===== src/rtl/mem_port_arbiter.sv =====
// Arbitrates one single-port memory between instruction fetch (IF) and load/store (LS),
// serialising accesses as IDLE -> ISSUE -> WAIT -> RESP and covering the memory read latency.
`timescale 1ns/1ps
module mem_port_arbiter #(
  parameter int ADDR_W  = 32,
  parameter int DATA_W  = 32,
  parameter int MEM_LAT = 1,
  parameter int RR      = 1
) (
  input  logic                clk,
  input  logic                rst,
  input  logic                if_req,
  input  logic [ADDR_W-1:0]   if_addr,
  output logic                if_ack,
  output logic                if_rvalid,
  output logic [DATA_W-1:0]   if_rdata,
  input  logic                ls_req,
  input  logic                ls_we,
  input  logic [ADDR_W-1:0]   ls_addr,
  input  logic [DATA_W-1:0]   ls_wdata,
  input  logic [DATA_W/8-1:0] ls_be,
  output logic                ls_ack,
  output logic                ls_rvalid,
  output logic [DATA_W-1:0]   ls_rdata,
  output logic                mem_en,
  output logic                mem_we,
  output logic [ADDR_W-3:0]   mem_addr,
  output logic [DATA_W-1:0]   mem_wdata,
  output logic [DATA_W/8-1:0] mem_be,
  input  logic [DATA_W-1:0]   mem_rdata,
  output logic                busy
);

  localparam int BE_W = DATA_W / 8;

  typedef enum logic [1:0] {IDLE, ISSUE, WAIT, RESP} state_t;

  state_t            state_reg, state_next;
  logic [3:0]        cnt_reg, cnt_next;
  logic              id_reg;          // 1 = LS owns the current access
  logic              we_reg;
  logic              last_grant_reg;  // 1 = LS was granted last
  logic              grant, win_ls, capture;
  logic              if_ack_next, ls_ack_next, if_rvalid_next, ls_rvalid_next;
  logic              mem_en_next, mem_we_next;
  logic [ADDR_W-3:0] mem_addr_next;
  logic [DATA_W-1:0] mem_wdata_next;
  logic [BE_W-1:0]   mem_be_next;

  // Byte offsets are the requester's business; only word addresses reach memory.
  logic unused_addr_lsbs;
  assign unused_addr_lsbs = ^{if_addr[1:0], ls_addr[1:0]};

  always_comb begin
    state_next     = state_reg;
    cnt_next       = cnt_reg;
    grant          = 1'b0;
    win_ls         = 1'b0;
    capture        = 1'b0;
    if_ack_next    = 1'b0;
    ls_ack_next    = 1'b0;
    if_rvalid_next = 1'b0;
    ls_rvalid_next = 1'b0;
    mem_en_next    = 1'b0;
    mem_we_next    = 1'b0;
    mem_addr_next  = mem_addr;
    mem_wdata_next = mem_wdata;
    mem_be_next    = mem_be;
    case (state_reg)
      IDLE: begin
        if (if_req || ls_req) begin
          grant  = 1'b1;
          // On a tie, round-robin favours whoever did not win last; otherwise LS wins.
          win_ls = ls_req && (!if_req || (RR == 0) || !last_grant_reg);
          state_next     = ISSUE;
          cnt_next       = 4'(MEM_LAT);
          mem_en_next    = 1'b1;
          mem_we_next    = win_ls && ls_we;
          mem_addr_next  = win_ls ? ls_addr[ADDR_W-1:2] : if_addr[ADDR_W-1:2];
          mem_wdata_next = (win_ls && ls_we) ? ls_wdata : '0;
          mem_be_next    = (win_ls && ls_we) ? ls_be : '1;
          if_ack_next    = !win_ls;
          ls_ack_next    = win_ls;
        end
      end
      ISSUE: begin
        cnt_next   = cnt_reg - 4'd1;
        state_next = WAIT;
      end
      WAIT: begin
        if (cnt_reg == 4'd0) begin
          capture        = 1'b1;
          state_next     = RESP;
          if_rvalid_next = !id_reg;
          ls_rvalid_next = id_reg;
        end else begin
          cnt_next = cnt_reg - 4'd1;
        end
      end
      RESP: begin
        state_next = IDLE;
      end
      default: begin
        state_next = IDLE;
      end
    endcase
  end

  always_ff @(posedge clk or posedge rst) begin
    if (rst) begin
      state_reg      <= IDLE;
      cnt_reg        <= '0;
      id_reg         <= 1'b0;
      we_reg         <= 1'b0;
      last_grant_reg <= 1'b0;
      if_ack         <= 1'b0;
      ls_ack         <= 1'b0;
      if_rvalid      <= 1'b0;
      ls_rvalid      <= 1'b0;
      if_rdata       <= '0;
      ls_rdata       <= '0;
      mem_en         <= 1'b0;
      mem_we         <= 1'b0;
      mem_addr       <= '0;
      mem_wdata      <= '0;
      mem_be         <= '0;
      busy           <= 1'b0;
    end else begin
      state_reg <= state_next;
      cnt_reg   <= cnt_next;
      if_ack    <= if_ack_next;
      ls_ack    <= ls_ack_next;
      if_rvalid <= if_rvalid_next;
      ls_rvalid <= ls_rvalid_next;
      mem_en    <= mem_en_next;
      mem_we    <= mem_we_next;
      mem_addr  <= mem_addr_next;
      mem_wdata <= mem_wdata_next;
      mem_be    <= mem_be_next;
      busy      <= (state_next != IDLE);
      if (grant) begin
        id_reg         <= win_ls;
        we_reg         <= mem_we_next;
        last_grant_reg <= win_ls;
      end
      // Each requester's rdata only changes alongside its own rvalid.
      if (capture) begin
        if (id_reg) ls_rdata <= we_reg ? '0 : mem_rdata;
        else        if_rdata <= mem_rdata;
      end
    end
  end

endmodule

===== config.mk =====
export PLATFORM = ihp-sg13g2
export DESIGN_NAME = mem_port_arbiter
export DESIGN_NICKNAME = d
export VERILOG_FILES = /design/src/rtl/mem_port_arbiter.sv
export SDC_FILE = /design/constraint.sdc
export NUM_CORES = 1
export LEC_CHECK = 0
export BUFFER_PORTS_ARGS = -buffer_cell sg13g2_buf_4
export CORE_MARGIN = 22
export CORE_UTILIZATION = 45
export CTS_CLUSTER_DIAMETER = 120
export DETAILED_ROUTE_END_ITERATION = 10
export PLACE_DENSITY = 0.74
export RECOVER_POWER = 25
export SYNTH_ARGS = -nofsm -noshare
export SYNTH_HDL_FRONTEND = slang
export SYNTH_SLANG_ARGS = --single-unit

===== constraint.sdc =====
create_clock -name clk -period 4.3 [get_ports clk]
set_clock_uncertainty 0.2 [all_clocks]
set_input_delay 0.645 -clock clk [delete_from_list [all_inputs] [get_ports clk]]
set_output_delay 0.645 -clock clk [all_outputs]
set_load 0.02 [all_outputs]

# Yosys cells after proc, flatten, opt, wreduce, memory -nomap -nowiden
# Index checks and enable logic that the tools add are counted.
# classes
n_eq_ne	5
bitwise	1
addsub	1
mux	24
n_reduce_logical	15
# op_table
operator	n
2-to-1 mux 32 bit	2
2-to-1 mux 30 bit	1
2-to-1 mux 1 bit	14
2-to-1 mux 4 bit	3
one-hot mux 4 bit (3 select lines)	1
one-hot mux 2 bit (4 select lines)	1
AND reduction 2 bit	3
== test 2 bit, second input constant	2
logical NOT 4 bit	1
2-to-1 mux 2 bit	2
!= test 2 bit, second input constant	2
subtractor 4 x 1 -> 4 bit, second input constant	1
logical NOT 1 bit	3
AND reduction 3 bit	1
nonzero test 3 bit	1
== test 2 x 1 -> 1 bit, second input constant	1
logical AND 1 bit	2
logical NOT 2 bit	1
logical OR 1 bit	2
nonzero test 2 bit	1
NOT 1 bit	1
# word_totals
inputBits	137
ff_bits	145

# Depth between registers and ports, before layout
# Gate-level depths: netlist (run 1).
# logic_depth
ltp_word	6
mapped_depth	8
mapped_depth_nobuf	4

# Worst setup path after synthesis (run 1)
# No wires, ideal clock.
# synth_timing
path_kind	input port to flip-flop
startpoint	input if_req
endpoint	register mem_addr[10]
path_buffers	1
arrival_time_ps	1231
path_stages	5
setup_ps	122
slack_ps	2746
t_required_ps	3978
path_cell_list	nand2_1 nand2_1 buf_2 mux2_1 mux2_1
# synth_between
elab_chain_cells	4
elab_cells_between_ends	6
# synth_lines
element	line	source
start: declaration	12	input logic if_req,
logical NOT 1 bit	74	win_ls = ls_req && (!if_req || (RR == 0) || !last_grant_reg);
logical OR 1 bit	74	
logical AND 1 bit	74	
2-to-1 mux 30 bit	79	mem_addr_next = win_ls ? ls_addr[ADDR_W-1:2] : if_addr[ADDR_W-1:2];
end signal: assignment	137	mem_addr <= mem_addr_next;
end: declaration	27	output logic [ADDR_W-3:0] mem_addr,
# Several ways; a longest one is shown, not always the timed one.
# A chain may end at the register's enable or synchronous reset.

# Worst setup path after layout (run 1)
# layout_timing
startpoint	register state_reg[1]
endpoint	register if_rdata[12]
# layout_between
elab_chain_cells	3
# layout_lines
element	line	source
start: declaration	38	state_t state_reg, state_next;
start signal: assignment	129	state_reg <= state_next;
== test 2 bit	69	case (state_reg)
2-to-1 mux 1 bit	69	
AND reduction 2 bit (no line)	--	
end signal: assignment	149	else if_rdata <= mem_rdata;
end: declaration	16	output logic [DATA_W-1:0] if_rdata,
# No other way between the ends.

==> results of run 1 <==
==> per-stage QoR <==
| step | setup slack, ns | power (uW) | hold slack (ns) |
|---|---|---|---|
| 6_report | 2.30 | 6470 | 0.0842 |
| 3_5_place_dp | 2.00 | 4930 | 0.0799 |
| 3_3_place_gp | 2.08 | 4860 | 0.0755 |
| 5_1_grt | 2.13 | 6740 | 0.105 |
| 4_1_cts | 2.30 | 6530 | 0.0880 |
| 2_1_floorplan | 0.774 | 3970 | 0.103 |
==> area by class of cell <==
class | instances | area, sq um | share of cell area
sequential | 145 | 7100 | 0.425
timing repair buffer | 331 | 4350 | 0.260
multi-input combinational | 292 | 3420 | 0.205
clock buffer | 49 | 1500 | 0.0900
inverter | 45 | 245 | 0.0147
clock inverter | 15 | 81.6 | 0.00489
==> synth_stat cells (all sizes together) <==
master	n
a21oi	3
a21o	3
inv	45
nand3	5
dfrbpq	145
xnor2	1
nor2	4
nand2b	35
nand2	68
o21ai	65
buf	33
and2	2
nor3	2
and4	2
mux2	93
a22oi	4
nand4	1
nor2b	3
xor2	1
==> worst min-delay path, stage by stage (launching register included) <==
cell and delay [ns]:
dfrbpq_1 0.18, nand2_1 0.04, o21ai_1 0.04
==> layer usage <==
metal,GRT usage,vias up
Metal4,0,0
Metal1,-,2533
Metal3,0.155,55
Metal5,0,-
Metal2,0.207,2196
==> power groups by stage <==
stage | Combinational (uW) | Clock, uW | Sequential [uW]
2_1_floorplan | 758 | 0 | 3210
3_3_place_gp | 1940 | 0 | 2930
3_5_place_dp | 1980 | 0 | 2940
4_1_cts | 1980 | 1600 | 2950
5_1_grt | 2080 | 1670 | 2990
6_report | 1950 | 1580 | 2930
==> kinds of logic (layout without fill, tap and decap cells) <==
| kind of cell | count (synthesis) | after routing | share of synthesized area |
|---|---|---|---|
| simple gates | 122 | 122 | 0.0888 |
| compound gates | 75 | 75 | 0.0620 |
| flops | 145 | 145 | 0.626 |
| xor+xnor | 2 | 2 | 0.00256 |
| buf+inv | 78 | 440 | 0.0719 |
| mux | 93 | 93 | 0.149 |
==> path summary, 6_finish.rpt <==
kind | slack (ns) | from | cells past startpoint | to
worst max-delay path | 2.30 | state_reg[1] | 6 | if_rdata[12]
worst min-delay path | 0.08 | ls_rdata[21] | 2 | ls_rdata[21]
worst max register to register | 2.30 | state_reg[1] | 6 | if_rdata[12]
worst min register to register | 0.08 | ls_rdata[21] | 2 | ls_rdata[21]
max in group asynchronous | 2.41 | rst | 6 | mem_be[2]
min in group asynchronous | 0.55 | rst | 2 | mem_wdata[0]
==> flow_summary_export.csv, run 1 <==
group,metric,value,unit
job,cap_viol_max_count,0,
critical_path,path_cells,"nor2b_1 -> nand3_1 -> nor2_2 -> buf_1 -> buf_1 -> mux2_1",
power_and_ir_drop,internal-power,4830,uW
sta,drv_fanout,1,
yosys,avgSynthCellArea,22.0,sq um
power_and_ir_drop,powerDensity,387,mW/mm^2
run_status,run_status,"finished with violations",
power_and_ir_drop,p_leak,0.663,uW
final_layout,final_util,0.680,
cts,cts-root-buf,"buf_8",
place,port_buffers,269,
run_status,violations,"max-fanout violations",
sta,rsz0062_at_grt,"no",
detailed_routing,dr.pass1.iters,4,
critical_path,cp_data_arrival_time,2.05,ns
sta,layout_min_cycle_time,2.00,ns
place,routabilityCongestion,0.629,
sta,period_share,0.466,
cts,postCtsSetupRepairBufs,0,
cts,cts_hold_buf,0,
yosys,seq_area_frac_synth,0.626,
critical_path,cpMostUsedCell,"buf_1",
place,post_dp_cell_area,0.0152,sq mm
final_layout,fillerInstances,1077,
critical_path,critical_path_class,"register to register",
critical_path,crit_fanout,8,
critical_path,cp-start-kind,"register",
detailed_routing,metal2_length,13500,microns
detailed_routing,wl,27500,microns
power_and_ir_drop,p_clk_frac,0.245,
detailed_routing,dr_wl_metal3,13700,microns
critical_path,path_delay_family,"simple AND/OR/NAND/NOR gates",
yosys,synth.top_cells.by_area,"dfrbpq_1 63%, mux2_1 14%, o21ai_1 5.2%, nand2_1 4.3%, nand2b_1 2.8%",
final_layout,layout_commonest_cell,"buf_4",
detailed_routing,wl_metal4,291,microns
hold_path,min_path_type,"register to register",
grt,antenna_found_initial,0,
cts,cts.htree.levels,5,
yosys,synth_nets,652,
floorplanning,initial_core_util,0.463,
sta,final.setup.tns,0,ns
cts,clk_path_buf_depth,3,
cts,cts_tree,"done",
yosys,ys_ff_latch,145,
detailed_routing,top_layer_used,"Metal4",
sta,drv_slew,0,
place,dpl.cell_count,813,
detailed_routing,first_iter_violations,183,
final_layout,layout.cells.non_filler,877,
detailed_routing,wl_per_cell,31.4,microns
floorplanning,die_h,203,microns
critical_path,critPathMaxStageDelay,0.27,ns
cts,clock_latency,0.36,ns
yosys,synthDistinctLibCells,30,
detailed_routing,drtAntennaViolNets,0,
yosys,synth_cells,515,
power_and_ir_drop,comb_power_share,0.301,
place,dp_hpwl,22800,microns
floorplanning,die_area,0.0411,sq mm
cts,cts_sinks,145,
critical_path,crit_buf_inv,2,
final_layout,area_growth,47.1,%
grt,grt_pass1_vias,5397,
yosys,yosys_warnings,1,
final_layout,drive_gt1_frac,0.367,
grt,grt_util_all_layers,0.0892,
floorplanning,ioPinCount,274,
floorplanning,dieWidth,203,microns
sta,worst_pin_slew,0.274,ns
grt,grt_first_pass_wirelength,41000,microns
yosys,netlist.area_leader.share,0.626,
detailed_routing,dr_total_vias,4784,
power_and_ir_drop,p_sw,1640,uW
cts,clkTransAtPathRegs,0.03,ns
cts,cts_resized,0,
yosys,synth_area_leader_cell,"dfrbpq_1",
sta,setup_viol,0,
power_and_ir_drop,swShare,0.254,
final_layout,largestRegisters,"if_rdata: 32 flops, ls_rdata: 32 flops, mem_wdata: 32 flops",
floorplanning,taps,0,
cts,cts_made_buffers,49,
final_layout,mostFrequentLayoutCells,"267 x buf_4, 145 x dfrbpq_1, 90 x mux2_1",
grt,overflow,0,
power_and_ir_drop,vdd_ir_drop_max,3.13,mV
detailed_routing,drc,0,
power_and_ir_drop,seq_power_share,0.454,
floorplanning,std_cell_rows,41,
final_layout,diodes,0,
grt,grt_max_degree,17,
sta,hold_viol,0,
critical_path,critPathCaptureType,"register",
detailed_routing,vias_per_cell,5.45,
sta,relSlewSlack,0.891,
sta,max_freq,499,MHz
floorplanning,core_region_area,0.0245,sq mm
critical_path,required,4.34,ns
final_layout,nets,1001,
critical_path,slowest_stage,"nand3_1",
yosys,syn_area,0.0114,sq mm
final_layout,final_cell_area,0.0167,sq mm
No activity file was read; power rests on OpenSTA's default activity.
==> run 2, diff against run 1 <==
Settings changed: PLACE_DENSITY 0.74 to 0.77.
Clock period 4.3 ns to 1.75 ns, I/O delays scaled along.
==> run 2 against run 1 <==
The run still ends with max-fanout violations unresolved. Combinational power increased to 2.7 times the previous value. Critical path depth is 1 higher. Global-route usage rose by 2.1 points. Routed wire length rose by 28%. Non-clock buffer count rose by 136. Via count up 22%. Core utilization is 8.5 points higher.
==> flow_summary_export.csv, run 2 (synthesized netlist as in run 1, its figures left out) <==
group,metric,value,unit
sta,period_share,0.955,
sta,worst_pin_slew,0.253,ns
place,post_dp_cell_area,0.0153,sq mm
job,cap_viol_max_count,0,
critical_path,critical_path_class,"primary input to register",
detailed_routing,wl,35300,microns
final_layout,drive_gt1_frac,0.322,
sta,setup_slack,0.0793,ns
final_layout,layout_commonest_cell,"buf_4",
cts,cts_tree,"done",
grt,grt_pass1_vias,6038,
grt,grt_util_all_layers,0.110,
final_layout,area_growth,65.5,%
grt,grt_first_pass_wirelength,49800,microns
run_status,run_status,"finished with violations",
final_layout,nets,1137,
floorplanning,core_region_area,0.0245,sq mm
place,dp_hpwl,22900,microns
final_layout,ff_latch_area,0.00710,sq mm
detailed_routing,drc,0,
sta,hold_viol,0,
grt,antenna_found_initial,0,
sta,layout_min_cycle_time,1.67,ns
power_and_ir_drop,internal-power,12000,uW
cts,cts_sinks,145,
critical_path,crit_fanout,8,
detailed_routing,dr_total_vias,5851,
run_status,violations,"max-fanout violations",
critical_path,critPathMaxStageDelay,0.38,ns
grt,overflow,0,
place,routabilityCongestion,0.638,
cts,postCtsSetupRepairBufs,0,
cts,cts.htree.levels,5,
sta,max_freq,599,MHz
power_and_ir_drop,powerDensity,875,mW/mm^2
floorplanning,ioPinCount,274,
place,place_ws,0.240,ns
detailed_routing,dr.pass1.iters,5,
final_layout,final_cell_area,0.0188,sq mm
critical_path,cp-start-kind,"primary input",
detailed_routing,wl_per_cell,34.8,microns
final_layout,layout.cells.non_filler,1013,
final_layout,mostFrequentLayoutCells,"260 x buf_4, 145 x dfrbpq_1, 123 x dlygate4sd3_1",
power_and_ir_drop,p_sw,4390,uW
power_and_ir_drop,vdd_ir_drop_max,11.2,mV
sta,rsz0062_at_grt,"no",
place,port_buffers,269,
detailed_routing,drtAntennaViolNets,0,
sta,drv_fanout,1,
power_and_ir_drop,comb_power_share,0.317,
sta,drv_slew,0,
detailed_routing,vias_per_cell,5.78,
sta,final.setup.tns,0,ns
power_and_ir_drop,p_leak,0.602,uW
detailed_routing,first_iter_violations,343,
power_and_ir_drop,swShare,0.267,
cts,clk_path_buf_depth,3,
final_layout,largestRegisters,"if_rdata: 32 flops, ls_rdata: 32 flops, mem_wdata: 32 flops",
floorplanning,initial_core_util,0.463,
floorplanning,taps,0,
power_and_ir_drop,p_clk_frac,0.242,
critical_path,path_cells,"dlygate4sd3_1 -> buf_4 -> nand2_2 -> buf_2 -> mux2_1 -> dlygate4sd3_1 -> mux2_1",
hold_path,min_path_type,"primary input to register",
floorplanning,dieWidth,203,microns
cts,clkTransAtPathRegs,0.02,ns
final_layout,fillerInstances,812,
power_and_ir_drop,seq_power_share,0.442,
cts,cts-root-buf,"buf_8",
sta,setup_viol,0,
floorplanning,std_cell_rows,41,
critical_path,required,1.80,ns
critical_path,critPathCaptureType,"register",
floorplanning,die_area,0.0411,sq mm
sta,relSlewSlack,0.899,
cts,cts_made_buffers,49,
place,dpl.cell_count,826,
cts,clock_latency,0.37,ns
final_layout,diodes,0,
critical_path,slowest_stage,"dlygate4sd3_1",
critical_path,cp_data_arrival_time,1.72,ns
final_layout,multiInputGateArea,0.00343,sq mm
grt,grt_max_degree,17,
floorplanning,die_h,203,microns
[run 2: changes by cell type in the layout (fill, tap and decap cells not counted), moves of 7 or more]
cell           delta
buf_1            +13
buf_2             +7
buf_4             -7
dlygate4sd3_1   +123
[run 2: final timing paths]
kind                              from           end  slack (ns)  cells past startpoint
setup reg to reg                id_reg  mem_addr[12]        0.10                      6
hold reg to reg            ls_rdata[0]   ls_rdata[0]        0.08                      2
setup / recovery                ls_req  mem_addr[12]        0.08                      7
hold / removal             ls_addr[24]  mem_addr[22]       0.007                      3
min in group asynchronous          rst        mem_en        0.64                      4
max in group asynchronous          rst   ls_rdata[7]        0.11                      6
[run 2: final cells by class]
cell class	instances	share of cell area
Timing Repair Buffer	467	0.341
Clock buffer	49	0.0800
Sequential cell	145	0.378
Clock inverter	15	0.00434
Multi-Input combinational cell	292	0.183
Inverter	45	0.0137
[run 2: stage by stage]
stage          utilization  power [uW]  hold WS (ns)
2_1_floorplan            -        9720         0.103
3_3_place_gp         0.623       12000        0.0758
3_5_place_dp         0.623       12200        0.0779
4_1_cts              0.763       16300      0.000203
5_1_grt              0.765       17100      -0.00325
6_report             0.765       16400       0.00730
[run 2: power by group through the flow]
stage	Clock, uW	Sequential [uW]	Combinational [uW]
final	3970	7260	5200
after detailed placement	0	7230	4930
after global routing	4160	7370	5530
after global placement	0	7180	4810
after floorplan	0	7860	1860
after CTS	3960	7230	5150
[run 2: critical path, delay by kind of cell]
family / cells / cell delay (ns)
simple gates: 1 / 0.15
buf+inv: 4 / 1.05
mux: 2 / 0.25
[run 2: timing repair]
action,in CTS,in global routing
hold buffers,114,9
gates resized for setup,0,1
endpoints found under the setup margin,0,6
endpoints found under the hold margin,130,6
[run 2: layer usage]
metal	track usage	wire, microns	vias up
Metal1	-	-	2809
Metal2	0.285	18900	2830
Metal3	0.164	14500	206
Metal4	0.00492	1770	6
Metal5	0	78	-
==> run 3, diff against run 2 <==
Settings changed: CELL_PAD_IN_SITES_DETAIL_PLACEMENT from default to 2, CELL_PAD_IN_SITES_GLOBAL_PLACEMENT from default to 2, CORE_UTILIZATION 45 to 30.
==> run 3 against run 2 <==
The run still ends with max-fanout violations unresolved. Via count down 2.9%. Combinational power is 2% higher. Worst hold slack better by 0.0066 ns. Non-clock buffer count is 1 lower. Core utilization fell by 26 points. Sequential power about the same. Count of clock-buffer cells in the layout unchanged. First-iteration DRC count fell by 31%. Routed wire length up 7.3%. Critical path depth down 1. Die area rose by 38%. Critical endpoint is now mem_addr[21]. Largest cell class unchanged.
==> flow_summary_export.csv, run 3 (synthesized netlist as in run 1, its figures left out) <==
group,metric,value,unit
floorplanning,dieWidth,239,microns
hold_path,worst_hold_path.endpoint,"mem_addr[28]",
critical_path,cpMostUsedCell,"mux2_1",
final_layout,area_growth,67.0,%
final_layout,nets,1136,
floorplanning,core_region_area,0.0375,sq mm
power_and_ir_drop,finalPower,16500,uW
grt,overflow,0,
grt,grt_max_degree,17,
place,routabilityCongestion,0.606,
hold_path,worstHoldStart,"ls_addr[30]",
detailed_routing,drtAntennaViolNets,0,
power_and_ir_drop,vdd_ir_drop_max,11.9,mV
grt,grtUsagemetal2,0.241,
hold_path,holdPathStages,3,
sta,relSlewSlack,0.883,
critical_path,rr_worst_depth,6,
cts,clk_path_buf_depth,3,
detailed_routing,vias_per_cell,5.61,
detailed_routing,dr_total_vias,5682,
sta,layout_min_cycle_time,1.67,ns
floorplanning,ioPinCount,274,
grt,busiest_layer,"Metal2",
critical_path,critPathMaxStageDelay,0.38,ns
cts,cts_made_buffers,49,
critical_path,path_delay_family,"buffers and inverters",
grt,grt_use_metal3,0.124,
sta,setup_slack,0.0783,ns
grt,grt_pass1_vias,6386,
run_status,run_status,"finished with violations",
floorplanning,die_h,239,microns
final_layout,drive_gt1_frac,0.335,
cts,cts_tree,"done",
sta,rsz0062_at_grt,"no",
cts,postCtsSetupRepairBufs,0,
critical_path,crit_buf_inv,2,
sta,max_freq,598,MHz
final_layout,layout_commonest_cell,"buf_4",
place,port_buffers,269,
critical_path,r2r-start,"id_reg",
job,cap_viol_max_count,0,
place,place_ws,0.194,ns
detailed_routing,wl_per_cell,37.4,microns
final_layout,largestRegisters,"if_rdata: 32 flops, ls_rdata: 32 flops, mem_wdata: 32 flops",
critical_path,path_cells,"nand2_1 -> nand2_2 -> buf_2 -> mux2_1 -> dlygate4sd3_1 -> mux2_1",
sta,period_share,0.955,
run_status,violations,"max-fanout violations",
detailed_routing,wl,37800,microns
detailed_routing,first_iter_violations,236,
critical_path,required,1.80,ns
grt,use_metal4,0.00183,
sta,drv_fanout,1,
final_layout,mostFrequentLayoutCells,"271 x buf_4, 145 x dfrbpq_1, 126 x dlygate4sd3_1",
floorplanning,std_cell_rows,51,
floorplanning,die_area,0.0569,sq mm
cts,clkTransAtPathRegs,0.03,ns
floorplanning,initial_core_util,0.303,
detailed_routing,drc,0,
critical_path,critPathCaptureType,"register",
critical_path,slowest_stage,"dlygate4sd3_1",
final_layout,diodes,0,
detailed_routing,dr.pass1.iters,4,
cts,cts-root-buf,"buf_8",
floorplanning,taps,0,
critical_path,critical_path_class,"register to register",
cts,clock_latency,0.37,ns
critical_path,cp_data_arrival_time,1.72,ns
place,dp_hpwl,26300,microns
critical_path,r2r_slack,0.08,ns
power_and_ir_drop,p_leak,1.35,uW
cts,cts.htree.levels,5,
critical_path,crit_fanout,5,
power_and_ir_drop,powerDensity,873,mW/mm^2
sta,worst_pin_slew,0.292,ns
sta,final.setup.tns,0,ns
grt,grt_first_pass_wirelength,55400,microns
cts,cts_sinks,145,
grt,antenna_found_initial,0,
grt,grt_util_all_layers,0.0883,
sta,drv_slew,0,
critical_path,r2r-end,"mem_addr[21]",
sta,setup_viol,0,
critical_path,cp-start-kind,"register",
sta,hold_viol,0,
hold_path,min_path_type,"primary input to register",
## run 3: worst min-delay path, stage by stage
cell and delay, ns:
buf_4 0.07, mux2_1 0.09, mux2_1 0.10
## run 3: layout make-up
| type | count | area (sq um) |
|---|---|---|
| flip-flops and latches | 145 | 7100 |
| multi-input cells | 292 | 3440 |
| clock inverters | 15 | 81.6 |
| clock buffers | 49 | 1500 |
| fillers | 2164 | 18500 |
| repair buffers | 466 | 6570 |
| inverters | 45 | 258 |
## run 3: per-stage QoR
stage	std cells	hold WS [ns]	utilization	area, sq um
detailed placement	822	0.0794	0.409	15300
global placement	822	0.0750	0.409	15300
global route	1012	0.00172	0.506	19000
CTS	1010	0.00194	0.505	18900
finish	1012	0.0139	0.506	19000
floorplan	515	0.103	-	11400
## run 3: what timing repair did
item / in CTS / in global routing
hold buffers: 124 / 2
endpoints found under the hold margin: 129 / 1
endpoints found under the setup margin: 0 / 6
gates resized for setup: 0 / 2
## run 3: worst max path at each step
stage           start            to  cells past startpoint
2_1_floorplan     rst          busy                      1
3_3_place_gp   ls_req  mem_wdata[8]                      7
3_5_place_dp   if_req  mem_wdata[9]                      7
4_1_cts        ls_req  mem_addr[21]                      7
5_1_grt        id_reg  mem_addr[22]                      6
6_report       id_reg  mem_addr[21]                      6
## run 3: metal layers
metal   routed length (microns)  part of all wire
Metal5                        0                 0
Metal4                      784             0.021
Metal3                    14900              0.39
Metal2                    22100              0.59
## run 3: report_power, final
| group | internal (uW) | switching, uW |
|---|---|---|
| clock network | 2730 | 1240 |
| logic | 2780 | 2550 |
| registers | 6610 | 635 |
